**config.mk**
```make
export PLATFORM = ihp-sg13g2
export DESIGN_NAME = fetch_unit
export DESIGN_NICKNAME = d
export VERILOG_FILES = /design/src/rtl/fetch_unit.sv
export SDC_FILE = /design/constraint.sdc
export NUM_CORES = 1
export LEC_CHECK = 0
export BUFFER_PORTS_ARGS = -buffer_cell sg13g2_buf_4
export CAP_MARGIN = 5
export CORE_AREA = 17 17 191 194
export DETAILED_ROUTE_END_ITERATION = 8
export DIE_AREA = 0 0 208 211
export PLACE_DENSITY = 0.79
export SLEW_MARGIN = 20
export SYNTH_ARGS = -nofsm -noshare
export SYNTH_HDL_FRONTEND = slang
export SYNTH_SLANG_ARGS = --single-unit
export TNS_END_PERCENT = 5
```
**constraint.sdc**
```tcl
create_clock -name clk -period 2 [get_ports clk]
set_input_delay 0.4 -clock clk [delete_from_list [all_inputs] [get_ports clk]]
set_output_delay 0.4 -clock clk [all_outputs]
set_load 0.01 [all_outputs]
```
**src/rtl/fetch_unit.sv**
```systemverilog
// fetch_unit: instruction fetch stage plus IF/ID pipeline register.
// Keeps one instruction-memory request in flight at a time, parks a response
// in a one-entry skid buffer while decode cannot take it, and flushes and
// refetches on a redirect from execute.
// Optional build macro FETCH_PERF_COUNT_EN adds fetch_count/stall_count.
// A redirect that lands while a flushed response is still being drained keeps
// the unit in DRAIN so a second request is never issued with one in flight.
// A drained response that arrives while halted parks the unit in IDLE, so the
// refetch request is only raised once halted drops.
module fetch_unit #(
  parameter logic [31:0] RESET_PC = 32'h0000_0000
) (
  input  logic        clk,
  input  logic        reset,
  input  logic        stall,
  input  logic        halted,
  input  logic        redirect_valid,
  input  logic [31:0] redirect_pc,
  output logic        imem_req,
  output logic [31:0] imem_addr,
  input  logic        imem_gnt,
  input  logic        imem_rvalid,
  input  logic [31:0] imem_rdata,
  output logic        decode_valid,
  output logic [31:0] decode_instr,
  output logic [31:0] decode_pc,
  output logic [4:0]  decode_opcode,
  output logic [4:0]  decode_reg1,
  output logic [4:0]  decode_reg2
`ifdef FETCH_PERF_COUNT_EN
  ,
  output logic [31:0] fetch_count,
  output logic [31:0] stall_count
`endif
);

  typedef enum logic [2:0] {
    S_IDLE,
    S_REQ,
    S_WAIT,
    S_HOLD,
    S_DRAIN
  } state_t;

  state_t      state_q, state_d;
  logic [31:0] pc_q, pc_d;
  logic        imem_req_q, imem_req_d;
  logic [31:0] imem_addr_q, imem_addr_d;
  logic        dec_valid_q, dec_valid_d;
  logic [31:0] dec_instr_q, dec_instr_d;
  logic [31:0] dec_pc_q, dec_pc_d;
  // Skid word is only meaningful in S_HOLD; its address is always pc_q.
  logic [31:0] skid_q, skid_d;

  logic        adv;
  logic        load;
  logic [31:0] pc_inc;
  logic [31:0] target;

  // Next-state, IF/ID and request logic; halted first, then redirect, then normal flow.
  always_comb begin
    state_d     = state_q;
    pc_d        = pc_q;
    imem_req_d  = imem_req_q;
    imem_addr_d = imem_addr_q;
    dec_valid_d = dec_valid_q;
    dec_instr_d = dec_instr_q;
    dec_pc_d    = dec_pc_q;
    skid_d      = skid_q;
    load        = 1'b0;
    adv         = !stall && !halted;
    pc_inc      = pc_q + 32'd4;
    target      = redirect_pc & ~32'd3;

    if (halted) begin
      case (state_q)
        S_REQ: begin
          if (imem_gnt) begin
            state_d    = S_WAIT;
            imem_req_d = 1'b0;
          end
        end
        S_WAIT: begin
          if (imem_rvalid) begin
            skid_d  = imem_rdata;
            state_d = S_HOLD;
          end
        end
        S_DRAIN: begin
          if (imem_rvalid) state_d = S_IDLE;
        end
        default: ;
      endcase
    end else if (redirect_valid) begin
      pc_d        = target;
      dec_valid_d = 1'b0;
      case (state_q)
        S_WAIT:  state_d = imem_rvalid ? S_REQ : S_DRAIN;
        S_REQ:   state_d = imem_gnt ? S_DRAIN : S_REQ;
        S_DRAIN: state_d = imem_rvalid ? S_REQ : S_DRAIN;
        default: state_d = S_REQ;
      endcase
    end else begin
      case (state_q)
        S_IDLE: state_d = S_REQ;
        S_REQ: begin
          if (imem_gnt) state_d = S_WAIT;
        end
        S_WAIT: begin
          if (imem_rvalid) begin
            if (adv || !dec_valid_q) begin
              load        = 1'b1;
              dec_valid_d = 1'b1;
              dec_instr_d = imem_rdata;
              dec_pc_d    = pc_q;
              pc_d        = pc_inc;
              state_d     = S_REQ;
            end else begin
              skid_d  = imem_rdata;
              state_d = S_HOLD;
            end
          end
        end
        S_HOLD: begin
          if (adv) begin
            load        = 1'b1;
            dec_valid_d = 1'b1;
            dec_instr_d = skid_q;
            dec_pc_d    = pc_q;
            pc_d        = pc_inc;
            state_d     = S_REQ;
          end
        end
        S_DRAIN: begin
          if (imem_rvalid) state_d = S_REQ;
        end
        default: state_d = S_IDLE;
      endcase
      if (adv && !load) dec_valid_d = 1'b0;
    end

    if (!halted) begin
      imem_req_d = (state_d == S_REQ);
      if (state_d == S_REQ) imem_addr_d = pc_d;
    end
  end

  // State register with synchronous reset.
  always_ff @(posedge clk) begin
    if (reset) begin
      state_q     <= S_IDLE;
      pc_q        <= RESET_PC;
      imem_req_q  <= 1'b0;
      imem_addr_q <= 32'd0;
      dec_valid_q <= 1'b0;
      dec_instr_q <= 32'd0;
      dec_pc_q    <= 32'd0;
      skid_q      <= 32'd0;
    end else begin
      state_q     <= state_d;
      pc_q        <= pc_d;
      imem_req_q  <= imem_req_d;
      imem_addr_q <= imem_addr_d;
      dec_valid_q <= dec_valid_d;
      dec_instr_q <= dec_instr_d;
      dec_pc_q    <= dec_pc_d;
      skid_q      <= skid_d;
    end
  end

  assign imem_req      = imem_req_q;
  assign imem_addr     = imem_addr_q;
  assign decode_valid  = dec_valid_q;
  assign decode_instr  = dec_instr_q;
  assign decode_pc     = dec_pc_q;
  assign decode_opcode = dec_instr_q[4:0];
  assign decode_reg1   = dec_instr_q[14:10];
  assign decode_reg2   = dec_instr_q[19:15];

`ifdef FETCH_PERF_COUNT_EN
  logic [31:0] fetch_count_q, fetch_count_d;
  logic [31:0] stall_count_q, stall_count_d;

  // Counter increments: words loaded into IF/ID and cycles a valid instruction is stalled.
  always_comb begin
    fetch_count_d = fetch_count_q;
    stall_count_d = stall_count_q;
    if (load) fetch_count_d = fetch_count_q + 32'd1;
    if (dec_valid_q && stall && !halted) stall_count_d = stall_count_q + 32'd1;
  end

  // Performance counter registers, wrapping naturally.
  always_ff @(posedge clk) begin
    if (reset) begin
      fetch_count_q <= 32'd0;
      stall_count_q <= 32'd0;
    end else begin
      fetch_count_q <= fetch_count_d;
      stall_count_q <= stall_count_d;
    end
  end

  assign fetch_count = fetch_count_q;
  assign stall_count = stall_count_q;
`endif

endmodule

```
**Word-level counts from Yosys, hierarchy flattened**

Index checks and enable logic that the tools add are counted.

- Bits in registers: 165

- Bitwise operators: 2
- Reductions and logical operators: 16
- Muxes and demuxes: 50
- $add $sub $neg: 1
- Equality and inequality tests: 15

Operator list:

| cell | number |
|---|---|
| $mux W32 | 18 |
| $pmux W32 S2 | 3 |
| $add A32 B3 Y32 const B | 1 |
| $mux W3 | 10 |
| $pmux W3 S5 | 1 |
| $mux W1 | 13 |
| $ne A4 B4 Y1 const B | 3 |
| $ne A2 B2 Y1 const B | 5 |
| $pmux W3 S3 | 1 |
| $eq A3 B1 Y1 const B | 2 |
| $eq A3 B2 Y1 const B | 2 |
| $pmux W3 S2 | 1 |
| $reduce_and A6 Y1 | 1 |
| $reduce_and A5 Y1 | 1 |
| $logic_not A1 Y1 | 4 |
| $ne A2 B1 Y1 const B | 2 |
| $pmux W1 S2 | 2 |
| $reduce_and A2 Y1 | 2 |
| $reduce_and A4 Y1 | 1 |
| $reduce_bool A4 Y1 | 1 |
| $eq A3 B3 Y1 const B | 1 |
| $logic_not A3 Y1 | 1 |
| $logic_and A1 B1 Y1 | 2 |
| $mux W2 | 1 |
| other kinds (4) | 5 |

**Depth between registers and ports, before layout**

Gate-level depths: netlist of run 1.

- Depth in word-level cells: 12
- Depth in mapped cells: 11
- Depth with buffers taken out: 6

**Worst setup path after synthesis of run 1**

No wires, ideal clock.

- Path kind: input to register
- Start: input port stall
- End: register imem_addr_q[23], in the netlist imem_addr[23]
- Arrival time: 1409 ps
- Stages on the path: 9
- Buffers on the path: 3
- Slack: 463 ps
- Required time: 1873 ps
- Cell sequence: buf_2 o21ai_1 nand3_1 buf_4 a21o_1 buf_8 nor4_2 mux2_1 o21ai_1

- Cells in the longest elaborated chain, start to end: 10
- Elaborated cells on any way between the ends: 17

Ends and longest elaborated chain:

| item | RTL line | text |
|---|---|---|
| start: declaration | 15 | `input logic stall,` |
| $logic_not A1 Y1 * | 71 | `adv = !stall && !halted;` |
| $logic_and A1 B1 Y1 * | 71 |  |
| $logic_or A1 B1 Y1 | 111 | `if (adv \|\| !dec_valid_q) begin` |
| $mux W2 | 111 |  |
| $mux W3 | 110 | `if (imem_rvalid) begin` |
| $pmux W3 S5 | 104 | `case (state_q)` |
| $mux W3 | 94 | `end else if (redirect_valid) begin` |
| $mux W3 | 75 | `if (halted) begin` |
| $eq A3 B1 Y1 | 144 | `if (state_d == S_REQ) imem_addr_d = pc_d;` |
| $reduce_and A2 Y1 (no line) | -- |  |
| end signal: assignment | 163 | `imem_addr_q <= imem_addr_d;` |
| end: declaration | 48 | `logic [31:0] imem_addr_q, imem_addr_d;` |

Mark *: on every way between the ends. The rest lies on a longest branch, timed or not.
A chain may end at the register's enable or synchronous reset.

**Final worst setup path of run 1**

- Start: register state_q[1]
- End: register imem_addr_q[8], in the netlist imem_addr[8]

- Cells in the longest elaborated chain, start to end: 7
- Elaborated cells on any way between the ends: 22

Ends and longest elaborated chain:

| item | RTL line | text |
|---|---|---|
| start: declaration | 45 | `state_t state_q, state_d;` |
| start signal: assignment | 160 | `state_q <= state_d;` |
| $eq A3 B2 Y1 or $eq A3 B3 Y1 (tied branches) | 76, 97, 104 |  |
| $reduce_or A2 Y1 (no line) | -- |  |
| $pmux W3 S2 | 97 | `case (state_q)` |
| $mux W3 | 94 |  |
| $mux W3 | 75 |  |
| $eq A3 B1 Y1 | 144 |  |
| $reduce_and A2 Y1 (no line) | -- |  |

Parallel ways exist; a longest one is shown, timed or not.

==> impl_results.md, run 1 <==
- Status: finished with violations
- Failing checks: fanout limit
- Min cycle time layout: 1840 ps
- Maximum clock path buffer count: 3
- WS Path Type: reg -> reg
- Crit-path max FO: 7
- Tcrit/Tclk final: 91.8%
- Max stage delay on crit path: 270 ps
- RSZ-0062 raised after global routing: no
- Hold Crit Class: in -> reg
- Cts bufs inserted: 49
- GR Overflow Total: 0
- Post-synthesis mux area share: 4.69%
- Fin Hold WS: 195 ps
- Placed Cells: 1386
- Detail Placement HPWL: 29500 µm
- H-tree levels: 5
- Compound-cell area share of the yosys netlist: 12.1%
- Routed WL: 37100 µm
- Register area share after synthesis: 49.6%
- Filler instances: 1445
- # rows: 46
- Vias in the first global route: 8448
- Starting DRC count in detailed routing: 504
- I/O pins: 184
- Syn-to-layout area delta: 31.7%
- Die Footprint: 43900 µm²
- R2R cell count: 7
- Worst ir drop on vdd: 8.27 mV
- Power Dens Cells: 408 nW/µm²
- CTS Sinks: 165
- Sw Ratio: 17.0%
- Tightest Pin Transition: 468 ps
- Post-synthesis xor/xnor area fraction: 0%
- Yosys reg bits: 165
- Gate Count Post-Synth: 1035
- CTS-repair resized insts: 0
- Arrival time worst endpoint: 2070 ps
- Worst R2R Setup Slack: 160 ps
- Wirelength per Cell: 25.7 µm
- First-pass GRT wire length: 57100 µm
- Mapped Area: 16300 µm²
- CP endpoint kind: flop
- Core Box Area: 30100 µm²
- Die Width: 208 µm
- CP top delay family: simple AND/OR/NAND/NOR gates
- Non-Filler Cell Area, Final: 21400 µm²
- # nets final: 1508
- Largest family of logic cells by synthesized area: simple AND/OR/NAND/NOR gates
- Simple-gate share of the synthesized area: 25.3%
- Worst Skew: 21.8 ps
- # DRC: 0
- Clock Latency Late Sink: 380 ps
- Final total negative setup slack: 0 ps
- Chip height: 211 µm
- Fin. Hold Viols: 0
- Critical Path Stages: 7
- Setup bufs post-CTS: 0
- Max Cap Viol: 0
- Largest net degree at the start of global routing: 17
- Antenna diodes: 0
- Synth unique cells: 35
- Multi-input gate area: 6860 µm²
- CTS tree: built
- Crit start category: flop
- Combinational share of power: 7.1%
- Tot GR Track Use: 11.3%
- GP Congestion: 0.527
- WP buf/inv: 1
- Via-to-Cell Ratio: 5.66
- Antenna violations before repair: 0
- Final Max Tran Viols: 0
- CTS clk-pin slew, worst paths: 30 ps
- Fin cells: 1440
- Worst Path Required: 2240 ps
- Leakage: 0.690 µW
- Cell Chain, Critical Path: nor2b_1, nand3_1, buf_1, a21oi_1, mux2_1, nor4_1, nor3_1
- Syn Area/Cell: 15.7 µm²
- Vias: 8151
- Crit-path slowest cell: nor2b_1
- Sequential share of power: 53.4%
- Post-DP Area: 19900 µm²
- Remaining antenna violation count: 0
- Hold depth: 3
- Root Buffer: buf_8
- Synth Warn #: 1
- Register area: 8080 µm²
- Int Pwr: 7260 µW
- Max-fanout violation count: 1
- Final setup fails: 0
- Well Taps: 0
- Port Buffers: 181
- Total power: 8750 µW
- Post-CTS Hold Buffers: 0
- Layout cell share with drive strength beyond 1: 18.5%
- Rel. slew slack: 81.3%
- Clk pwr share: 39.6%
- Initial core utilization: 54.1%
- Sw power: 1480 µW
- DRT Pass-1 Iters: 4
- Peak Freq: 545 MHz
-- cell type report --
cell class / count / area share, %
multi-input combinational: 731 / 32.0
sequential: 165 / 37.7
clock inverter: 5 / 0.127
tie: 165 / 5.58
inverter: 18 / 0.465
clock buffer: 49 / 7.01
timing repair buffer: 307 / 17.1
-- worst paths after layout --
kind	from	to
setup / recovery	state_q[1]	imem_addr[8]
hold reg to reg	skid_q[2]	skid_q[2]
hold / removal	imem_rdata[12]	skid_q[12]
setup reg to reg	state_q[1]	imem_addr[8]
-- power by group through the flow --
| stage | Clock (µW) | Sequential (µW) | Combinational [µW] |
|---|---|---|---|
| after global placement | 0 | 4700 | 594 |
| final | 3460 | 4670 | 619 |
| after global routing | 3650 | 4670 | 679 |
| after CTS | 3500 | 4670 | 610 |
| after detailed placement | 0 | 4700 | 604 |
| after floorplan | 0 | 4680 | 364 |
-- routing by layer --
layer	routed length (µm)	global-route usage, %	up-vias
Metal1	-	-	4269
Metal3	17300	19.0	261
Metal5	85	0.0886	-
Metal4	1390	0.00987	5
Metal2	18300	26.6	3616
-- cell usage in the layout (no fill, tap or decap), types with 19 or more instances in the layout --
cell      instances
nor2_1          122
inv_1            22
o21ai_1          68
buf_8            38
mux2_1           41
a21oi_1          99
a22oi_1          19
nor3_1           54
nor2b_1          25
dfrbpq_1        165
buf_4           184
nand2_1         158
buf_1           101
nand3_1          20
tiehi           165
and2_1           19
nand4_1          19
-- worst min-delay path: stages --
cell     delay [ps]
buf_4            60
nand2_1          30
a21oi_1          50
-- cells by family (layout without fill, tap and decap cells) --
| kind of cell | after synthesis | after routing |
|---|---|---|
| buffers and inverters | 138 | 379 |
| multiplexers | 42 | 42 |
| flip-flops | 165 | 165 |
| AO/OA/AOI/OAI | 205 | 205 |
| other | 1 | 165 |
| AND/OR/NAND/NOR | 484 | 484 |
-- through the flow --
stage | worst slack [ps] | util, %
after floorplan | 463 | -
after global placement | 134 | 66.1
after detailed placement | 149 | 66.1
after CTS | 227 | 71.2
after global routing | 32.0 | 71.2
final | 165 | 71.2
-- sequential cells by signal (all words and copies together) (netlist names) --
name / cells
imem_addr: 32
decode_pc: 32
imem_req: 1
state_q: 3
skid_q: 32
decode_valid: 1
decode_instr: 32
pc_q: 32
-- synthesized netlist by cell type, drive strengths merged --
master	count	area, µm²
dfrbpq	165	8080
nand2	158	1150
nor2	123	896
buf	119	1220
a21oi	102	942
o21ai	68	617
nor3	57	539
mux2	42	764
nor2b	25	227
nand3	20	181
a22oi	19	206
and2	19	172
nand4	19	207
nor4	19	240
inv	18	99.8
a21o	11	140
nand2b	11	99.8
and3	8	102
and4	7	102
or2	7	63.5
nand3b	6	76.2
a221oi	5	72.6
or4	3	43.5
or3	2	25.4
dlygate4sd2	1	14.5
tiehi	1	7.26
No activity file was read; power rests on OpenSTA's default activity.
==> inputs of run 2 (changes only) <==
Settings changed: ABC_AREA from default to 1, CORE_AREA 17 17 191 194 to 17 17 182 185, DIE_AREA 0 0 208 211 to 0 0 199 202, PLACE_DENSITY 0.79 to 0.81.
==> impl_results.md, run 2 <==
- Port Buffers: 181 (unchanged)
- Die Footprint: 40200 µm² (-8.4%)
- Syn Area/Cell: 15.4 µm² (-2.3%)
- Fin cells: 1377 (-4.4%)
- Peak Freq: 554 MHz (+1.7%)
- # nets final: 1445 (-4.2%)
- Chip height: 202 µm (-4.3%)
- Sw Ratio: 16.6% (-0.34 points)
- # DRC: 0 (unchanged)
- Top FF cell, synth: dfrbpq_1
- Top post-synthesis cells by count: a21oi_1 (176), dfrbpq_1 (165), o21ai_1 (147), inv_1 (96), nor2_1 (95)
- GR Overflow Total: 0 (unchanged)
- Fin Hold WS: 238 ps (+43.9 ps)
- Final Max Tran Viols: 0 (unchanged)
- Die Width: 199 µm (-4.3%)
- Max-fanout violation count: 1 (unchanged)
- Sequential share of power: 53.7% (+0.3 points)
- Leakage: 0.558 µW (-19%)
- RSZ-0062 raised after global routing: no
- Min cycle time layout: 1800 ps (-30.8 ps)
- GP Congestion: 0.522 (-1.1%)
- Antenna diodes: 0 (unchanged)
- Hold Crit Class: in -> reg
- Rel. slew slack: 84.5% (+3.1 points)
- Remaining antenna violation count: 0 (unchanged)
- Initial core utilization: 54.9% (+0.83 points)
- Synth unique cells: 29 (-17%)
- Final setup fails: 0 (unchanged)
- Count leader, synth: a21oi_1
- GR Util Metal2: 26.0% (-0.68 points)
- Yosys reg bits: 165 (unchanged)
- Final total negative setup slack: 0 ps (unchanged)
- Tot GR Track Use: 10.6% (-0.66 points)
- Cts bufs inserted: 49 (unchanged)
- Final Util: 75.6% (+4.4 points)
- Clk pwr share: 39.4% (-0.2 points)
- CTS tree: built
- Routed WL: 32500 µm (-12%)
- Power Dens Cells: 432 nW/µm² (+5.9%)
- DRT Pass-1 Iters: 5 (+1)
- Fin. Hold Viols: 0 (unchanged)
- Well Taps: 0 (unchanged)
- Syn-to-layout area delta: 37.7%
- Area leader, netlist: dfrbpq_1
- I/O pins: 184 (unchanged)
- Placed Cells: 1323 (-4.5%)
- Synth Warn #: 1 (unchanged)
- Wirelength per Cell: 23.6 µm (-8.4%)
- Maximum clock path buffer count: 3 (unchanged)
- Arrival time worst endpoint: 2040 ps (-30 ps)
- Max Cap Viol: 0 (unchanged)
- Metal4 usage: 0.289% (+0.28 points)
- # rows: 43 (-6.5%)
- Top cells by area, synth: dfrbpq_1 (55%), a21oi_1 (11%), o21ai_1 (9.1%)
- H-tree levels: 5 (unchanged)
- CTS clk-pin slew, worst paths: 30 ps (about the same)
- CTS Sinks: 165 (unchanged)
- WS Path Type: reg -> reg
- Root Buffer: buf_8
- Register area share after synthesis: 55.0% (+5.4 points)
- First-pass GRT wire length: 50100 µm (-12%)
- Failing checks: fanout limit
- Share of the synthesized area in the top cell type: 55.0% (+5.4 points)
- Post-CTS Hold Buffers: 0 (unchanged)
- Combinational share of power: 6.9% (-0.2 points)
- Clock Latency Late Sink: 370 ps (about the same)
- Crit-path max FO: 6 (-1)
- Largest net degree at the start of global routing: 17 (unchanged)
- Commonest non-fill, non-tap cell in the layout: buf_4
- Worst Skew: 6.18 ps (-15.6 ps)
- Tightest Pin Transition: 389 ps (-78.8 ps)
- CP endpoint kind: flop
- Detail Placement HPWL: 25700 µm (-13%)
- Tcrit/Tclk final: 90.2% (-1.5 points)
- Post-DP Area: 18700 µm² (-6.1%)
- Vias: 7581 (-7.0%)
- Gate Count Post-Synth: 955 (-7.7%)
- Non-Filler Cell Area, Final: 20200 µm² (-5.7%)
- Most frequent cells in the layout: buf_4 (183), a21oi_1 (176), dfrbpq_1 (165), tiehi (165), o21ai_1 (147)
- Int Pwr: 7280 µW (+0.30%)
- Starting DRC count in detailed routing: 493 (-2.2%)
- Antenna violations before repair: 0 (unchanged)
- CTS-repair resized insts: 0 (unchanged)
- Crit start category: flop
- Layout cell share with drive strength beyond 1: 20.4% (+1.9 points)
- Worst Path Required: 2240 ps (about the same)
- Status: finished with violations
- GRT Metal3 Usage: 17.0% (-2.0 points)
- Mapped Area: 14700 µm² (-9.8%)
- Setup bufs post-CTS: 0 (unchanged)
- Sw power: 1450 µW (-2.1%)
- Worst R2R Setup Slack: 200 ps (+30 ps)
- GR peak layer: Metal2
- Core Box Area: 26800 µm² (-11%)
- Vias in the first global route: 7668 (-9.2%)
- Worst ir drop on vdd: 8.52 mV (+3.0%)
- Via-to-Cell Ratio: 5.51 (-2.7%)
-- run 2: cell types whose count changed in the layout (fill, tap and decap cells not counted), moves of 14 or more --
cell     before  now
nand4_1      19    3
o21ai_1      68  147
buf_1       101   84
nand2_1     158   63
nor4_1       16    2
inv_1        22  101
mux2_1       41    0
a21oi_1      99  176
nor2_1      122   95
nor3_1       54   14
-- run 2: stage by stage --
stage / setup slack (ps) / power (µW)
CTS: 229 / 8770
global route: 32.7 / 8990
detailed placement: 164 / 5320
floorplan: 569 / 5020
global placement: 241 / 5300
finish: 195 / 8740
-- run 2: critical path, cell delays in order (launching register included) --
cell	delay, ps
dfrbpq_1	210
inv_1	110
nor2_2	80
nand2_2	100
a21oi_1	90
nand3b_1	90
and2_1	100
nand2_1	70
nor2b_1	260
buf_2	200
buf_1	150
o21ai_1	110
nor2_1	90
-- run 2: final timing paths --
check / start / to / depth (start not counted)
setup / recovery: state_q[1] / imem_addr[23] / 12
hold / removal: redirect_pc[27] / pc_q[27] / 3
setup reg to reg: state_q[1] / imem_addr[23] / 12
hold reg to reg: skid_q[13] / skid_q[13] / 2
-- run 2: final cells by class --
cell class	instances	area, µm²
clock buffer	49	1500
clock inverter	5	27.2
timing repair buffer	282	3460
tie	165	1200
fill	1187	6530
multi-input combinational	608	5380
sequential	165	8080
inverter	103	581
-- run 2: power by group through the flow --
stage,clock (µW),combinational (µW),sequential (µW)
detailed placement,0,588,4730
global placement,0,575,4730
global route,3630,663,4700
floorplan,0,287,4730
finish,3440,604,4690
CTS,3480,596,4690
-- run 2: kinds of logic after synthesis --
logic type / synth area share (%)
compound gates: 22.0
simple gates: 14.5
buf+inv: 8.29
flops: 55.0
xor+xnor: 0.198
other cells: 0.0494
-- run 2: metal layers --
metal	vias to the layer above	wire length, µm
Metal1	4003	-
Metal2	3382	16800
Metal3	196	14500
Metal4	0	1250
Metal5	-	0
==> inputs of run 3 (changes only) <==
Settings changed: CORE_AREA 17 17 182 185 to 17 17 199 202, DIE_AREA 0 0 199 202 to 0 0 216 219, PLACE_DENSITY 0.81 to 0.68.
==> impl_results.md, run 3 (synthesis results as in run 2) <==
- Status: finished with violations
- Failing checks: fanout limit
- Starting DRC count in detailed routing: 386 (-22%)
- Final Util: 61.6% (-14 points)
- Leakage: 0.927 µW (+66%)
- I/O pins: 184 (unchanged)
- Arrival time worst endpoint: 2030 ps (about the same)
- Largest net degree at the start of global routing: 17 (unchanged)
- Core Box Area: 32900 µm² (+23%)
- Final setup fails: 0 (unchanged)
- Min-delay src: reset
- Min cycle time layout: 1790 ps (-16.8 ps)
- Remaining antenna violation count: 0 (unchanged)
- Vias in the first global route: 7596 (-0.94%)
- Die Width: 216 µm (+8.5%)
- RSZ-0062 raised after global routing: no
- Crit path from: state_q[2]
- WL Metal4: 734 µm (-41%)
- Antenna violations before repair: 0 (unchanged)
- Vias: 7452 (-1.7%)
- Die Footprint: 47300 µm² (+18%)
- Root Buffer: buf_8
- CTS Sinks: 165 (unchanged)
- # DRC: 0 (unchanged)
- Well Taps: 0 (unchanged)
- Post-CTS Hold Buffers: 0 (unchanged)
- Peak Freq: 559 MHz (+0.94%)
- Antenna diodes: 0 (unchanged)
- Cts bufs inserted: 49 (unchanged)
- Routed WL: 32300 µm (-0.43%)
- Metal2 wire length: 16600 µm (-0.82%)
- Rel. slew slack: 86.6% (+2.1 points)
- Hold Crit Class: in -> reg
- Fin. Hold Viols: 0 (unchanged)
- Worst Skew: 4.86 ps (-1.32 ps)
- GP Congestion: 0.535 (+2.5%)
- Detail Placement HPWL: 26000 µm (+1.1%)
- # nets final: 1450 (+0.35%)
- CTS-repair resized insts: 0 (unchanged)
- Total power: 8760 µW (+0.28%)
- Tcrit/Tclk final: 89.4% (-0.84 points)
- Wirelength per Cell: 23.4 µm (-0.79%)
- Tot GR Track Use: 9.10% (-1.5 points)
- Final total negative setup slack: 0 ps (unchanged)
- Port Buffers: 181 (unchanged)
- WS Path Type: reg -> reg
- Maximum clock path buffer count: 3 (unchanged)
- DRT Pass-1 Iters: 5 (unchanged)
- Worst Path Required: 2240 ps (about the same)
- Max Cap Viol: 0 (unchanged)
- Max-fanout violation count: 1 (unchanged)
- Tightest Pin Transition: 337 ps (-52.2 ps)
- CTS clk-pin slew, worst paths: 30 ps (about the same)
- CTS tree: built
- Crit-path max FO: 7 (+1)
- H-tree levels: 5 (unchanged)
- Chip height: 219 µm (+8.4%)
- # rows: 48 (+12%)
- Power Dens Cells: 432 nW/µm² (+0.12%)
- CP endpoint kind: flop
- Initial core utilization: 44.6% (-10 points)
- Commonest non-fill, non-tap cell in the layout: buf_4
- Final Max Tran Viols: 0 (unchanged)
- Syn-to-layout area delta: 38.0%
- Setup bufs post-CTS: 0 (unchanged)
- Crit start category: flop
- Via-to-Cell Ratio: 5.39 (-2.1%)
- Worst ir drop on vdd: 16.7 mV (+96%)
- Launch point of the worst reg-to-reg path: state_q[2]
- Fin Hold WS: 189 ps (-49.8 ps)
- Most frequent cells in the layout: buf_4 (183), a21oi_1 (176), dfrbpq_1 (165), tiehi (165), o21ai_1 (147)
- Metal3 wire len: 15000 µm (+3.6%)
- Clock Latency Late Sink: 370 ps (about the same)
- Layout cell share with drive strength beyond 1: 20.8% (+0.36 points)
- GR Overflow Total: 0 (unchanged)
- First-pass GRT wire length: 50100 µm (about the same)
-- run 3: worst max-delay path, cell delays in order (launching register included) --
cell	delay [ps]
dfrbpq_1	250
inv_4	50
nand2_2	130
nor2_2	150
nand2b_2	100
nor2b_1	100
buf_1	160
nor2_2	150
nand3_1	150
o21ai_1	130
nand2_1	120
nand3_1	60
nor2b_1	100
-- run 3: through the flow --
step	setup slack [ps]	cells	cell area, µm²
6_report	212	1382	20300
5_1_grt	46.2	1382	20300
4_1_cts	225	1382	20300
3_5_place_dp	158	1328	18700
3_3_place_gp	201	1328	18700
2_1_floorplan	569	1119	15900
-- run 3: worst paths after layout --
| kind | slack, ps | end | cells after the start |
|---|---|---|---|
| worst max-delay path | 210 | imem_addr[28] | 12 |
| worst min-delay path | 190 | imem_req | 2 |
| worst max register to register | 210 | imem_addr[28] | 12 |
| worst min register to register | 290 | decode_pc[11] | 2 |
-- run 3: area by class of cell --
type	count	area (µm²)
multi-input cells	608	5380
clock buffers	49	1500
clock inverters	5	27.2
inverters	103	581
flip-flops and latches	165	8080
tie cells	165	1200
fillers	1764	12700
repair buffers	287	3490
-- run 3: power breakdown --
part | switching (µW) | internal [µW]
combinational | 324 | 277
sequential | 56.0 | 4640
clock | 1090 | 2380
total | 1470 | 7290
-- run 3: layer usage --
metal	track usage [%]	share of wire [%]	up-vias
Metal1	-	-	4005
Metal2	22.1	51	3320
Metal3	15.1	46	127
Metal4	0	2.3	0
Metal5	0	0	-
